File: config.mk
export PLATFORM = ihp-sg13g2
export DESIGN_NAME = vga_layer_arbiter
export DESIGN_NICKNAME = d
export VERILOG_FILES = /design/src/rtl/vga_layer_arbiter.sv
export SDC_FILE = /design/constraint.sdc
export NUM_CORES = 1
export LEC_CHECK = 0
export BUFFER_PORTS_ARGS = -buffer_cell sg13g2_buf_4
export CORE_ASPECT_RATIO = 1.25
export CORE_MARGIN = 20
export CORE_UTILIZATION = 56
export CTS_BUF_LIST = sg13g2_buf_4 sg13g2_buf_8 sg13g2_buf_16
export DETAILED_ROUTE_END_ITERATION = 8
export GPL_ROUTABILITY_DRIVEN = 0
export PLACE_DENSITY = 0.8
export SYNTH_ARGS = -nofsm -noshare
export SYNTH_HDL_FRONTEND = slang
export SYNTH_SLANG_ARGS = --single-unit
File: constraint.sdc
create_clock -name clk -period 1.7 [get_ports clk]
set_clock_uncertainty 0.05 [all_clocks]
set_input_delay 0.51 -clock clk [delete_from_list [all_inputs] [get_ports clk]]
set_output_delay 0.51 -clock clk [all_outputs]
set_load 0.02 [all_outputs]
File: src/rtl/vga_layer_arbiter.sv
// vga_layer_arbiter
// Purpose: picks which of NUM_LAYERS renderers drives the shared rrrgggbb
// colour output on each pixel. The pick uses a programmable priority, per-layer
// enable and per-layer blink. Configuration goes into shadow registers and is
// copied to the active set on frame_tick, so a frame never shows a mix of old
// and new settings.
//
// Ports:
//   clk, reset            system clock, synchronous active-high reset
//   frame_tick            one-clock pulse at start of vertical blanking (commit + blink step)
//   video_on, hsync_in, vsync_in   timing from vga_sync
//   layer_req[i]          layer i owns the current pixel
//   layer_rgb             layer i colour at [i*COLOR_W +: COLOR_W]
//   cfg_*                 configuration write port (see handshake note below)
//   rgb, hsync, vsync     colour and syncs, 2 clocks after the inputs
//   win_layer, collision  winning layer index / multiple-visible flag, aligned with rgb
//
// Handshake: a config write transfers on a clk edge where cfg_valid && cfg_ready.
// cfg_ready is low only on the frame_tick cycle so a write can never race the
// shadow->active commit; the writer holds cfg_valid and its payload until a
// transfer happens.
module vga_layer_arbiter #(
  parameter int NUM_LAYERS   = 4,
  parameter int COLOR_W      = 8,
  parameter int BLINK_FRAMES = 30
) (
  input  logic                          clk,
  input  logic                          reset,
  input  logic                          frame_tick,
  input  logic                          video_on,
  input  logic                          hsync_in,
  input  logic                          vsync_in,
  input  logic [NUM_LAYERS-1:0]         layer_req,
  input  logic [NUM_LAYERS*COLOR_W-1:0] layer_rgb,
  input  logic                          cfg_valid,
  output logic                          cfg_ready,
  input  logic [1:0]                    cfg_layer,
  input  logic                          cfg_enable,
  input  logic                          cfg_blink,
  input  logic [1:0]                    cfg_prio,
  input  logic                          cfg_bg_we,
  input  logic [COLOR_W-1:0]            cfg_bg_rgb,
  output logic [COLOR_W-1:0]            rgb,
  output logic                          hsync,
  output logic                          vsync,
  output logic [1:0]                    win_layer,
  output logic                          collision
);

  localparam int LW    = 2;
  localparam int CNT_W = $clog2(NUM_LAYERS + 1);
  localparam logic [7:0] BLINK_LAST = 8'(BLINK_FRAMES - 1);

  // Shadow (written by cfg port) and active (used for drawing) configuration
  logic                sh_en    [NUM_LAYERS];
  logic                sh_blink [NUM_LAYERS];
  logic [LW-1:0]       sh_prio  [NUM_LAYERS];
  logic [COLOR_W-1:0]  sh_bg;
  logic                act_en    [NUM_LAYERS];
  logic                act_blink [NUM_LAYERS];
  logic [LW-1:0]       act_prio  [NUM_LAYERS];
  logic [COLOR_W-1:0]  act_bg;

  logic [7:0]          blink_cnt;
  logic                blink_phase;

  // Stage 1 registers
  logic [NUM_LAYERS-1:0]         s1_vis;
  logic [NUM_LAYERS*COLOR_W-1:0] s1_rgb;
  logic                          s1_video;
  logic                          s1_hs;
  logic                          s1_vs;

  logic [NUM_LAYERS-1:0] vis;
  logic                  cfg_fire;

  assign cfg_ready = !frame_tick;
  assign cfg_fire  = cfg_valid && cfg_ready;

  // Configuration: shadow writes and frame-boundary commit
  always_ff @(posedge clk) begin
    if (reset) begin
      for (int i = 0; i < NUM_LAYERS; i++) begin
        sh_en[i]     <= 1'b1;
        sh_blink[i]  <= 1'b0;
        sh_prio[i]   <= LW'(i);
        act_en[i]    <= 1'b1;
        act_blink[i] <= 1'b0;
        act_prio[i]  <= LW'(i);
      end
      sh_bg  <= '0;
      act_bg <= '0;
    end else begin
      if (cfg_fire) begin
        if (cfg_bg_we) begin
          sh_bg <= cfg_bg_rgb;
        end else begin
          sh_en[cfg_layer]    <= cfg_enable;
          sh_blink[cfg_layer] <= cfg_blink;
          sh_prio[cfg_layer]  <= cfg_prio;
        end
      end
      // cfg_fire is never true here, so the copy sees a settled shadow set
      if (frame_tick) begin
        for (int i = 0; i < NUM_LAYERS; i++) begin
          act_en[i]    <= sh_en[i];
          act_blink[i] <= sh_blink[i];
          act_prio[i]  <= sh_prio[i];
        end
        act_bg <= sh_bg;
      end
    end
  end

  // Blink timer: phase flips every BLINK_FRAMES frame ticks
  always_ff @(posedge clk) begin
    if (reset) begin
      blink_cnt   <= '0;
      blink_phase <= 1'b0;
    end else if (frame_tick) begin
      if (blink_cnt == BLINK_LAST) begin
        blink_cnt   <= '0;
        blink_phase <= !blink_phase;
      end else begin
        blink_cnt <= blink_cnt + 8'd1;
      end
    end
  end

  // Visible mask: blinking layers vanish while the phase is high
  always_comb begin
    vis = '0;
    for (int i = 0; i < NUM_LAYERS; i++) begin
      vis[i] = layer_req[i] && act_en[i] && !(act_blink[i] && blink_phase);
    end
  end

  always_ff @(posedge clk) begin
    if (reset) begin
      s1_vis   <= '0;
      s1_rgb   <= '0;
      s1_video <= 1'b0;
      s1_hs    <= 1'b0;
      s1_vs    <= 1'b0;
    end else begin
      s1_vis   <= vis;
      s1_rgb   <= layer_rgb;
      s1_video <= video_on;
      s1_hs    <= hsync_in;
      s1_vs    <= vsync_in;
    end
  end

  // Stage 2 select: strict '>' scanning upward keeps the lowest index on ties
  logic                found;
  logic [LW-1:0]       best_prio;
  logic [LW-1:0]       win_idx;
  logic [COLOR_W-1:0]  win_rgb;
  logic [CNT_W-1:0]    vis_cnt;

  always_comb begin
    found     = 1'b0;
    best_prio = '0;
    win_idx   = '0;
    win_rgb   = act_bg;
    vis_cnt   = '0;
    for (int i = 0; i < NUM_LAYERS; i++) begin
      if (s1_vis[i]) begin
        vis_cnt = vis_cnt + CNT_W'(1);
        if (!found || (act_prio[i] > best_prio)) begin
          found     = 1'b1;
          best_prio = act_prio[i];
          win_idx   = LW'(i);
          win_rgb   = s1_rgb[i*COLOR_W +: COLOR_W];
        end
      end
    end
  end

  always_ff @(posedge clk) begin
    if (reset) begin
      rgb       <= '0;
      win_layer <= '0;
      collision <= 1'b0;
      hsync     <= 1'b0;
      vsync     <= 1'b0;
    end else begin
      hsync <= s1_hs;
      vsync <= s1_vs;
      if (!s1_video) begin
        rgb       <= '0;
        win_layer <= '0;
        collision <= 1'b0;
      end else begin
        rgb       <= win_rgb;
        win_layer <= win_idx;
        collision <= (vis_cnt >= CNT_W'(2));
      end
    end
  end

endmodule

# Word-level counts from Yosys, hierarchy flattened

Memory sizes are Yosys's and may differ from the RTL's.
Index checks and enable logic that the tools add are counted.

Logic and storage cells: 131
Output and inout bits: 14
Memories kept: 6
Bits in registers: 77
Bits of input ports: 58
Bits in writable memories: 32

Bitwise logic cells: 13
Eq/ne operators: 1
Reductions and logical operators: 31
$add $sub $neg: 4
$lt $le $gt $ge: 4
Multiplexer cells: 58

Memories:

| memory    | depth | bits a word | rd ports | clocked after Yosys merged registers in | write ports | line | text |
|---|---|---|---|---|---|---|---|
| act_prio  | 4     | 2           | 4        | 0                                       | 4           | 61   | `logic [LW-1:0] act_prio [NUM_LAYERS];` |
| sh_prio   | 4     | 2           | 4        | 0                                       | 4           | 57   | `logic [LW-1:0] sh_prio [NUM_LAYERS];` |
| act_blink | 4     | 1           | 4        | 0                                       | 4           | 60   | `logic act_blink [NUM_LAYERS];` |
| act_en    | 4     | 1           | 4        | 0                                       | 4           | 59   | `logic act_en [NUM_LAYERS];` |
| sh_blink  | 4     | 1           | 4        | 0                                       | 4           | 56   | `logic sh_blink [NUM_LAYERS];` |
| sh_en     | 4     | 1           | 4        | 0                                       | 4           | 55   | `logic sh_en [NUM_LAYERS];` |

Operators with widths:

| kind                                                                  | count |
|---|---|
| 8-bit two-way mux                                                     | 8 |
| 2-bit two-way mux                                                     | 17 |
| 1-bit two-way mux                                                     | 30 |
| 1-bit logical AND                                                     | 13 |
| 1-bit bitwise OR                                                      | 12 |
| 3-bit by 1-bit adder with 3-bit output, second input constant         | 3 |
| 1-bit zero test                                                       | 9 |
| 3-bit two-way mux                                                     | 3 |
| 8-bit by 1-bit adder with 8-bit output, second input constant         | 1 |
| 8-bit by 5-bit == test with 1-bit output, second input constant       | 1 |
| 2-bit greater-than comparator                                         | 3 |
| 2-bit AND reduction                                                   | 2 |
| 2-bit OR reduction                                                    | 2 |
| 3-bit by 2-bit >= comparator with 1-bit output, second input constant | 1 |
| 1-bit logical OR                                                      | 3 |
| 1-bit OR reduction                                                    | 2 |
| 1-bit NOT                                                             | 1 |

# Depth between registers and ports, before layout

Gate-level depths: netlist (run 1).
An unclocked memory read counts as a cell.

Depth after elaboration: 14
Gate-level depth with buffers: 7
Depth with buffers taken out: 6

# Worst setup path before layout (run 1)

No wires, ideal clock.

Kind: input port to output port
From: in frame_tick
To: out cfg_ready
Path slack: 229 ps
Buffers on the path: 2
Arrival: 911 ps
Stages on the path: 3
Data required time: 1140 ps
Cells stage by stage: buf_1 > inv_1 > buf_1

Longest elaborated chain between the ends: 1

RTL lines:

| what               | line | text |
|---|---|---|
| start: declaration | 29   | `input logic frame_tick,` |
| 1-bit zero test    | 77   | `assign cfg_ready = !frame_tick;` |
| end: declaration   | 36   | `output logic cfg_ready,` |

Every way passes these cells.

==> metrics.yaml, run 1 <==
cp-start-kind: "register"
ys_ff_latch: 109
hold_depth: 2
crit_type: "register to register"
finalNonFillerCells: 653
final.fill_count: 573
syn_avg_cell_area_sq_um: 19.0
core_sq_mm: 0.0145
die_area_sq_mm: 0.0268
p_per_area_mw_per_mm2: 536
yosysWarnings: 1
io_pins: 72
drv_fanout: 1
cts_made_buffers: 17
finalCritPeriodShare: 0.835
status: "finished, violations left"
rsz0062_at_grt: "no"
grt_first_pass_wirelength_microns: 22700
root_buffer: "buf_4"
first_iter_violations: 172
grtUsageTotal: 0.0765
drt-wirelength-per-cell_microns: 22.3
irDropWorstVdd_mv: 9.44
dp_cells: 633
yosysTopAreaCellShare: 0.626
final_nets: 710
ys_seq_area_frac: 0.626
hold_violations: 0
synth_ff_type: "dfrbpq_1"
num_rows: 35
period_minus_slack_ns: 1.42
multi_input_area_sq_mm: 0.00291
postLayoutCellArea_sq_mm: 0.0111
wl_metal3_microns: 5630
synthTopCellsByArea: "dfrbpq_1, nand2_1, a21oi_1, mux2_1, nor2b_1"
clockBufferDepth: 2
yosysMostFrequentCell: "dfrbpq_1"
violations: "max-fanout violations"
top_layer: "Metal4"
cp-end-kind: "register"
dieWidth_microns: 150
min_path_type: "input port to register"
cts.sinks: 109
timing.rr.start: "act_prio[1][1]"
viasPerCell: 5.17
postCtsSetupRepairBufs: 0
syn_area_sq_mm: 0.00852
register_area_sq_mm: 0.00534
firstDrtPassIters: 4
clk_latency_ns: 0.46
path_clk_slew_ns: 0.04
max_clock_freq_mhz: 705
antennaDiodeCount: 0
reg2reg_setup_slack_ns: 0.28
wirelength_microns: 14600
tightest_slew_ns: 0.342
area_growth_pct: 30.4
path_max_fanout: 8
ys_top_cells_by_count: "dfrbpq_1, nand2_1, a21oi_1"
hpwl_microns: 11800
max_slew_margin: 0.864
first_global_vias: 3528
required_ns: 1.98
hold_buffers: 0
dpl_cell_area_sq_mm: 0.0104
maxCapViolCount: 0
r2r-end: "rgb[4]"
min_to: "s1_rgb[23]"
grt_overflow: 0
worstHoldStart: "layer_rgb[23]"
grt_max_degree: 17
syn_inst: 448
r2r_cells: 7
setup_viol: 0
num_vias: 3376
final-max-slew-violation-count: 0
start_util: 0.586
io_buffer_count: 71
tap_cells: 0
ant_nets: 0
synth.largest_area_cell: "dfrbpq_1"
cts_resized: 0
ys_types: 28
htree_levels: 4
finalSetupTns_ns: 0
route.metal4.wl_microns: 410
p_leak_nw: 298
fp.dieH_microns: 178
crit_arrival_ns: 1.70
drive_above_1_share: 0.139
cts_tree: "built"
drcViolationCount: 0
wl_metal2_microns: 8550
antenna_found_initial: 0
[kinds of logic after synthesis]
logic type / Yosys count / synth area share
simple gates: 182 / 0.179
flops: 109 / 0.626
compound gates: 88 / 0.0977
buf+inv: 36 / 0.0317
mux: 23 / 0.0490
xor+xnor: 9 / 0.0153
other cells: 1 / 0.000851
[power breakdown]
| part | total [mW] | switching [mW] | internal, mW |
|---|---|---|---|
| clock | 2.14 | 0.701 | 1.44 |
| sequential | 3.52 | 0.0223 | 3.49 |
| combinational | 0.295 | 0.146 | 0.149 |
| total | 5.96 | 0.870 | 5.09 |
[worst max path at each step]
stage,from,end,slack (ns)
finish,act_prio[1][1],rgb[4],0.28
global route,s1_vis[0],rgb[2],0.14
CTS,act_prio[1][1],rgb[2],0.29
detailed placement,cfg_valid,sh_en[0],0.21
global placement,cfg_valid,sh_blink[1],0.28
floorplan,frame_tick,cfg_ready,0.23
[worst max-delay path: stages (launching register included)]
cell      delay [ns]
dfrbpq_1        0.23
or2_1           0.13
a221oi_1        0.20
nor2b_1         0.19
or2_1           0.20
buf_1           0.14
a21oi_1         0.07
a21oi_1         0.09
[flip-flops by register name, summed over array words and instances (netlist names), 2 cells and up]
name       cells
win_layer      2
blink_cnt      8
sh_prio        8
sh_blink       4
act_prio       8
act_bg         8
sh_en          4
s1_vis         4
s1_rgb        32
act_blink      4
rgb            8
act_en         4
sh_bg          8
[layout make-up]
class,instances,share of cell area
clock buffers,17,0.0666
clock inverters,3,0.00147
inverters,12,0.00588
multi-input cells,302,0.262
flip-flops and latches,109,0.481
tie cells,109,0.0712
repair buffers,101,0.113
[routing by layer]
layer / up-vias / track usage
Metal1: 1873 / -
Metal2: 1439 / 0.209
Metal3: 64 / 0.106
Metal4: 0 / 0.00240
Metal5: - / 0
[layout by cell type (no fill, tap or decap), drive strengths merged]
| cell type | Yosys | routed |
|---|---|---|
| nand2b | 10 | 10 |
| dfrbpq | 109 | 109 |
| nand3b | 6 | 6 |
| a21o | 2 | 2 |
| o21ai | 25 | 25 |
| or2 | 11 | 11 |
| a21oi | 52 | 52 |
| xor2 | 6 | 6 |
| mux2 | 23 | 23 |
| or3 | 2 | 2 |
| nor2b | 44 | 44 |
| xnor2 | 3 | 3 |
| nand3 | 6 | 6 |
| a221oi | 3 | 3 |
| inv | 12 | 15 |
| a22oi | 6 | 6 |
| and2 | 5 | 5 |
| nor3 | 3 | 3 |
| buf | 24 | 118 |
| nand4 | 2 | 2 |
| nor4 | 1 | 1 |
| nand2 | 70 | 70 |
| nor2 | 22 | 22 |
| tiehi | 1 | 109 |
[stage by stage]
step           setup slack [ns]  power, mW  hold slack [ns]  utilization
2_1_floorplan             0.229       3.72            0.196            -
4_1_cts                   0.294       5.98            0.130        0.764
5_1_grt                   0.139       6.11            0.115        0.764
3_3_place_gp              0.278       3.84            0.200        0.712
6_report                  0.281       5.96            0.148        0.764
3_5_place_dp              0.211       3.84            0.203        0.712
No activity file was read; power rests on OpenSTA's default activity.
==> run 2: changes to the inputs <==
--- a/config.mk
+++ b/config.mk
@@ -5,6 +5,7 @@
 export SDC_FILE = /design/constraint.sdc
 export NUM_CORES = 1
 export LEC_CHECK = 0
+export ABC_AREA = 1
 export BUFFER_PORTS_ARGS = -buffer_cell sg13g2_buf_4
 export CORE_ASPECT_RATIO = 1.25
 export CORE_MARGIN = 20
==> constraint.sdc (replaced) <==
create_clock -name clk -period 1.4 [get_ports clk]
set_clock_uncertainty 0.05 [all_clocks]
set_input_delay 0.42 -clock clk [delete_from_list [all_inputs] [get_ports clk]]
set_output_delay 0.42 -clock clk [all_outputs]
set_load 0.02 [all_outputs]
==> run 2 against run 1 <==
The run ends with max-fanout violations, negative setup slack unresolved. Hold slack worse by 0.089 ns. Critical path depth up 8. Register-to-register slack worse by 0.29 ns. Die area down 1.1%. Non-clock buffer count up 13. Sequential power up 21%. Utilization up 1.7 points. Clock power up 21%. Sequential share of layout area down 0.61 points. Routed wire length up 3.8%. Critical endpoint is now rgb[3].
==> metrics.yaml, run 2 <==
required_ns: 1.70
synth_ff_type: "dfrbpq_1"
crit_type: "register to register"
firstDrtPassIters: 4
clockBufferDepth: 2
clk_latency_ns: 0.46
htree_levels: 4
irDropWorstVdd_mv: 12.6
p_per_area_mw_per_mm2: 644
num_rows: 35
start_util: 0.583
min_path_type: "input port to register"
tightest_slew_ns: 0.329
path_max_fanout: 5
antenna_found_initial: 0
postLayoutCellArea_sq_mm: 0.0113
cts_tree: "built"
cts_made_buffers: 17
syn_inst: 494
cts.sinks: 109
ant_nets: 0
max_clock_freq_mhz: 709
p_leak_nw: 278
yosysTopAreaCellShare: 0.636
maxCapViolCount: 0
path_buf_inv: 1
final_common_cell: "tiehi"
cpLargestDelayFamily: "simple AND/OR/NAND/NOR gates"
ys_seq_area_frac: 0.636
first_iter_violations: 170
finalCritPeriodShare: 1.01
final-max-slew-violation-count: 0
syn_avg_cell_area_sq_um: 17.0
tap_cells: 0
wirelength_microns: 15100
cp-end-kind: "register"
viasPerCell: 5.06
path_clk_slew_ns: 0.04
largest_register_ffs: 32
slowest_delay_ns: 0.20
yosysWarnings: 1
drt-wirelength-per-cell_microns: 21.0
ys_top_cells_by_count: "dfrbpq_1, inv_1, nand2_1"
grt_overflow: 0
rsz0062_at_grt: "yes"
synth.largest_area_cell: "dfrbpq_1"
power_mw: 7.25
drive_above_1_share: 0.169
ys_types: 20
grt_first_pass_wirelength_microns: 23400
worstPathCellList: "nand2_2 -> nand2_1 -> nand2_2 -> nand2_2 -> nand2_2 -> nand3_1 -> nand2_2 -> nand2_2 -> nand2_2 -> nand3_1 -> nand2_2 -> buf_1 -> nand3_1 -> nand2_1 -> nor2b_1"
io_pins: 72
root_buffer: "buf_4"
ys_ff_latch: 109
timing.final.ws_setup_ns: -0.00994
syn_area_sq_mm: 0.00840
yosysMostFrequentCell: "dfrbpq_1"
final_cell_mix: "tiehi, dfrbpq_1, inv_1"
top_register: "s1_rgb"
final.fill_count: 600
hold_violations: 0
status: "finished, violations left"
first_global_vias: 3597
slowest_stage: "dfrbpq_2"
io_buffer_count: 71
max_slew_margin: 0.869
core_sq_mm: 0.0144
fp.dieH_microns: 177
die_area_sq_mm: 0.0265
num_vias: 3645
post-route-util: 0.781
synthTopCellsByArea: "dfrbpq_1, nand2_1, nor2b_1, inv_1, o21ai_1"
period_minus_slack_ns: 1.41
whs_ns: 0.0585
cpMostUsedCell: "nand2_2"
grt_max_degree: 17
violations: "max-fanout violations, negative setup slack"
setup_viol: 1
hold_buffers: 0
crit_arrival_ns: 1.71
drv_fanout: 1
antennaDiodeCount: 0
grtUsageTotal: 0.0799
dpl_cell_area_sq_mm: 0.0104
dieWidth_microns: 150
cp-start-kind: "register"
final_nets: 778
hpwl_microns: 12000
drcViolationCount: 0
area_growth_pct: 34.0
## run 2: changes by cell type after synthesis, moves of 9 or more
cell / change
or2_1: -11
inv_1: +64
a21oi_1: -19
nand2_2: +12
nor3_1: +10
nand2b_1: -9
o21ai_1: +17
mux2_1: -23
nand3_1: +18
## run 2: stage by stage
stage               worst slack [ns]  instances  setup TNS (ns)
floorplan                     0.0943        602               0
global placement              0.0531        698               0
detailed placement          -0.00887        698        -0.00887
CTS                          0.00445        718               0
global route                  -0.113        721          -0.788
finish                      -0.00994        721        -0.00994
## run 2: cells by family after synthesis
logic type,after synthesis,share of synthesized area
other,1,0.000864
DFF,109,0.636
buffers and inverters,92,0.0633
AOI/OAI and AO/OA,89,0.0991
and+or+nand+nor,203,0.201
## run 2: final timing paths
kind / start / endpoint / slack, ns / depth (start not counted)
min: layer_rgb[29] / s1_rgb[29] / 0.06 / 2
max: s1_vis[0] / rgb[3] / -0.01 / 15
min reg2reg: s1_vs / vsync / 0.21 / 1
max reg2reg: s1_vis[0] / rgb[3] / -0.01 / 15
## run 2: area by class of cell
type / instances / area (sq um) / share of cell area
Clock buffer: 17 / 740 / 0.0657
Sequential cell: 109 / 5340 / 0.474
Timing Repair Buffer: 114 / 1400 / 0.124
Tie cell: 109 / 791 / 0.0702
Clock inverter: 3 / 16.3 / 0.00145
Inverter: 77 / 423 / 0.0375
Multi-Input combinational cell: 292 / 2550 / 0.227
## run 2: per-layer routing
| metal | wire length [microns] | share of wire | vias up | global-route usage |
|---|---|---|---|---|
| Metal5 | 3 | 0.00020 | - | 0 |
| Metal4 | 706 | 0.047 | 2 | 0.00539 |
| Metal3 | 5530 | 0.37 | 111 | 0.104 |
| Metal2 | 8900 | 0.59 | 1528 | 0.225 |
| Metal1 | - | - | 2004 | - |
## run 2: what timing repair did
action                                  in CTS  in global routing
endpoints found under the hold margin        0                  0
endpoints found under the setup margin       6                 10
setup buffers                                0                  3
pin swaps                                    0                  3
gates resized for setup                      2                 15
## run 2: where the power goes
group / internal, mW / switching [mW]
sequential: 4.24 / 0.0244
clock: 1.75 / 0.851
combinational: 0.186 / 0.197
==> run 3: changes to the inputs <==
--- a/config.mk
+++ b/config.mk
@@ -10,7 +10,6 @@
 export CORE_ASPECT_RATIO = 1.25
 export CORE_MARGIN = 20
 export CORE_UTILIZATION = 56
-export CTS_BUF_LIST = sg13g2_buf_4 sg13g2_buf_8 sg13g2_buf_16
 export DETAILED_ROUTE_END_ITERATION = 8
 export GPL_ROUTABILITY_DRIVEN = 0
 export PLACE_DENSITY = 0.8
==> run 3 against run 2 <==
The run still ends with max-fanout violations, negative setup slack unresolved. Design area decreased by 2.9%. Clock-buffer cell count unchanged. First-iteration DRC count decreased by 21%. Clock power decreased by 40%. Critical path depth unchanged. Power decreased by 14%. Die area unchanged. Global-route usage decreased by 0.20 points. Sequential cell count unchanged. Combinational power about the same. Routed wire length decreased by 3.0%. Non-clock buffer count unchanged. Critical path type unchanged.
==> metrics.yaml, run 3 (synthesis results as in run 2) <==
io_buffer_count: 71
route.metal4.wl_microns: 772
rsz0062_at_grt: "yes"
max_slew_margin: 0.910
ant_nets: 0
tightest_slew_ns: 0.225
hold_buffers: 0
firstDrtPassIters: 4
violations: "max-fanout violations, negative setup slack"
first_iter_violations: 135
place_ws_ns: -0.00887
wl_metal3_microns: 5400
p_leak_nw: 285
drv_fanout: 1
num_rows: 35
drt-wirelength-per-cell_microns: 20.4
required_ns: 1.56
num_vias: 3572
finalCritPeriodShare: 1.00
setup_viol: 1
root_buffer: "buf_4"
p_comb_frac: 0.061
dpl_cell_area_sq_mm: 0.0104
grt_overflow: 0
period_minus_slack_ns: 1.40
status: "finished, violations left"
postLayoutCellArea_sq_mm: 0.0109
slowest_stage: "dfrbpq_2"
cts.sinks: 109
hpwl_microns: 12000
seqPwrFrac: 0.686
crit_arrival_ns: 1.56
core_sq_mm: 0.0144
dieWidth_microns: 150
drive_above_1_share: 0.171
wl_metal2_microns: 8530
p_int_mw: 5.30
htree_levels: 4
fp.dieH_microns: 177
min_path_type: "input port to register"
hold_violations: 0
path_max_fanout: 8
largest_register_ffs: 32
path_clk_slew_ns: 0.04
cp-end-kind: "register"
swShare: 0.148
maxCapViolCount: 0
cpMostUsedCell: "nand2_2"
die_area_sq_mm: 0.0265
irDropWorstVdd_mv: 6.28
netSwitchingPower_mw: 0.922
antennaDiodeCount: 0
pwr-share-clk: 0.253
grtUsageTotal: 0.0779
first_global_vias: 3577
path_buf_inv: 1
final.fill_count: 638
io_pins: 72
final-max-slew-violation-count: 0
cts_made_buffers: 17
grt_max_degree: 17
top_register: "s1_rgb"
timing.final.ws_setup_ns: -0.00251
p_per_area_mw_per_mm2: 569
antenna_found_initial: 0
max_clock_freq_mhz: 713
final_common_cell: "tiehi"
crit_type: "register to register"
register_area_sq_mm: 0.00534
viasPerCell: 4.95
start_util: 0.583
clk_latency_ns: 0.33
final_cell_mix: "tiehi, dfrbpq_1, inv_1"
clockBufferDepth: 2
tap_cells: 0
grt_first_pass_wirelength_microns: 22900
wirelength_microns: 14700
multi_input_area_sq_mm: 0.00256
drcViolationCount: 0
area_growth_pct: 30.1
worstPathCellList: "nand2_2 -> nand2_1 -> nand2_2 -> nand2_2 -> nand2_2 -> nand3_1 -> nand2_2 -> nand2_2 -> nand2_2 -> nand3_1 -> nand2_2 -> nand2_2 -> buf_8 -> nand2_2 -> nor2b_2"
cpLargestDelayFamily: "simple AND/OR/NAND/NOR gates"
slowest_delay_ns: 0.20
cp-start-kind: "register"
final_nets: 778
cts_tree: "built"
-- run 3: cell count changes in the layout (fill, tap and decap cells not counted), moves of 2 or more --
| cell | before | now |
|---|---|---|
| buf_1 | 33 | 35 |
| buf_16 | 16 | 0 |
| buf_2 | 7 | 5 |
| buf_8 | 2 | 19 |
| nand2_1 | 69 | 65 |
| nand2_2 | 17 | 21 |
-- run 3: stage by stage --
stage	util	cells	hold slack [ns]	setup TNS, ns	total power [mW]
floorplan	-	602	0.196	0	4.50
global placement	0.723	698	0.199	0	4.67
detailed placement	0.723	698	0.204	-0.00887	4.68
global route	0.758	721	0.146	-0.971	6.41
finish	0.758	721	0.185	-0.00251	6.22
CTS	0.751	718	0.163	0	6.24
-- run 3: per-layer routing --
layer,vias to the layer above,track usage,share of wire
Metal4,0,0.00382,0.053
Metal2,1473,0.219,0.58
Metal1,2005,-,-
Metal5,-,0,0
Metal3,94,0.103,0.37
-- run 3: power by group through the flow --
stage          Clock [mW]  Sequential, mW  Combinational [mW]
5_1_grt              1.72            4.27               0.424
3_3_place_gp            0            4.31               0.357
3_5_place_dp            0            4.31               0.365
4_1_cts              1.61            4.27               0.367
6_report             1.57            4.27               0.382
2_1_floorplan           0            4.31               0.191
-- run 3: worst paths after layout --
path | from | end | slack, ns | depth (start not counted)
max | s1_vis[0] | rgb[2] | -0.003 | 15
min | layer_rgb[10] | s1_rgb[10] | 0.18 | 2
max reg2reg | s1_vis[0] | rgb[2] | -0.003 | 15
min reg2reg | s1_vs | vsync | 0.21 | 1
-- run 3: what timing repair did --
item,4_1_cts,5_1_grt
setup buffers,0,3
resized for setup,1,18
setup endpoints to repair,3,10
pin swaps,0,3
-- run 3: layout make-up --
cell class,count,share of cell area
clock inverters,3,0.00149
clock buffers,17,0.0359
tie cells,109,0.0724
repair buffers,114,0.128
flip-flops and latches,109,0.489
multi-input cells,292,0.235
inverters,77,0.0387
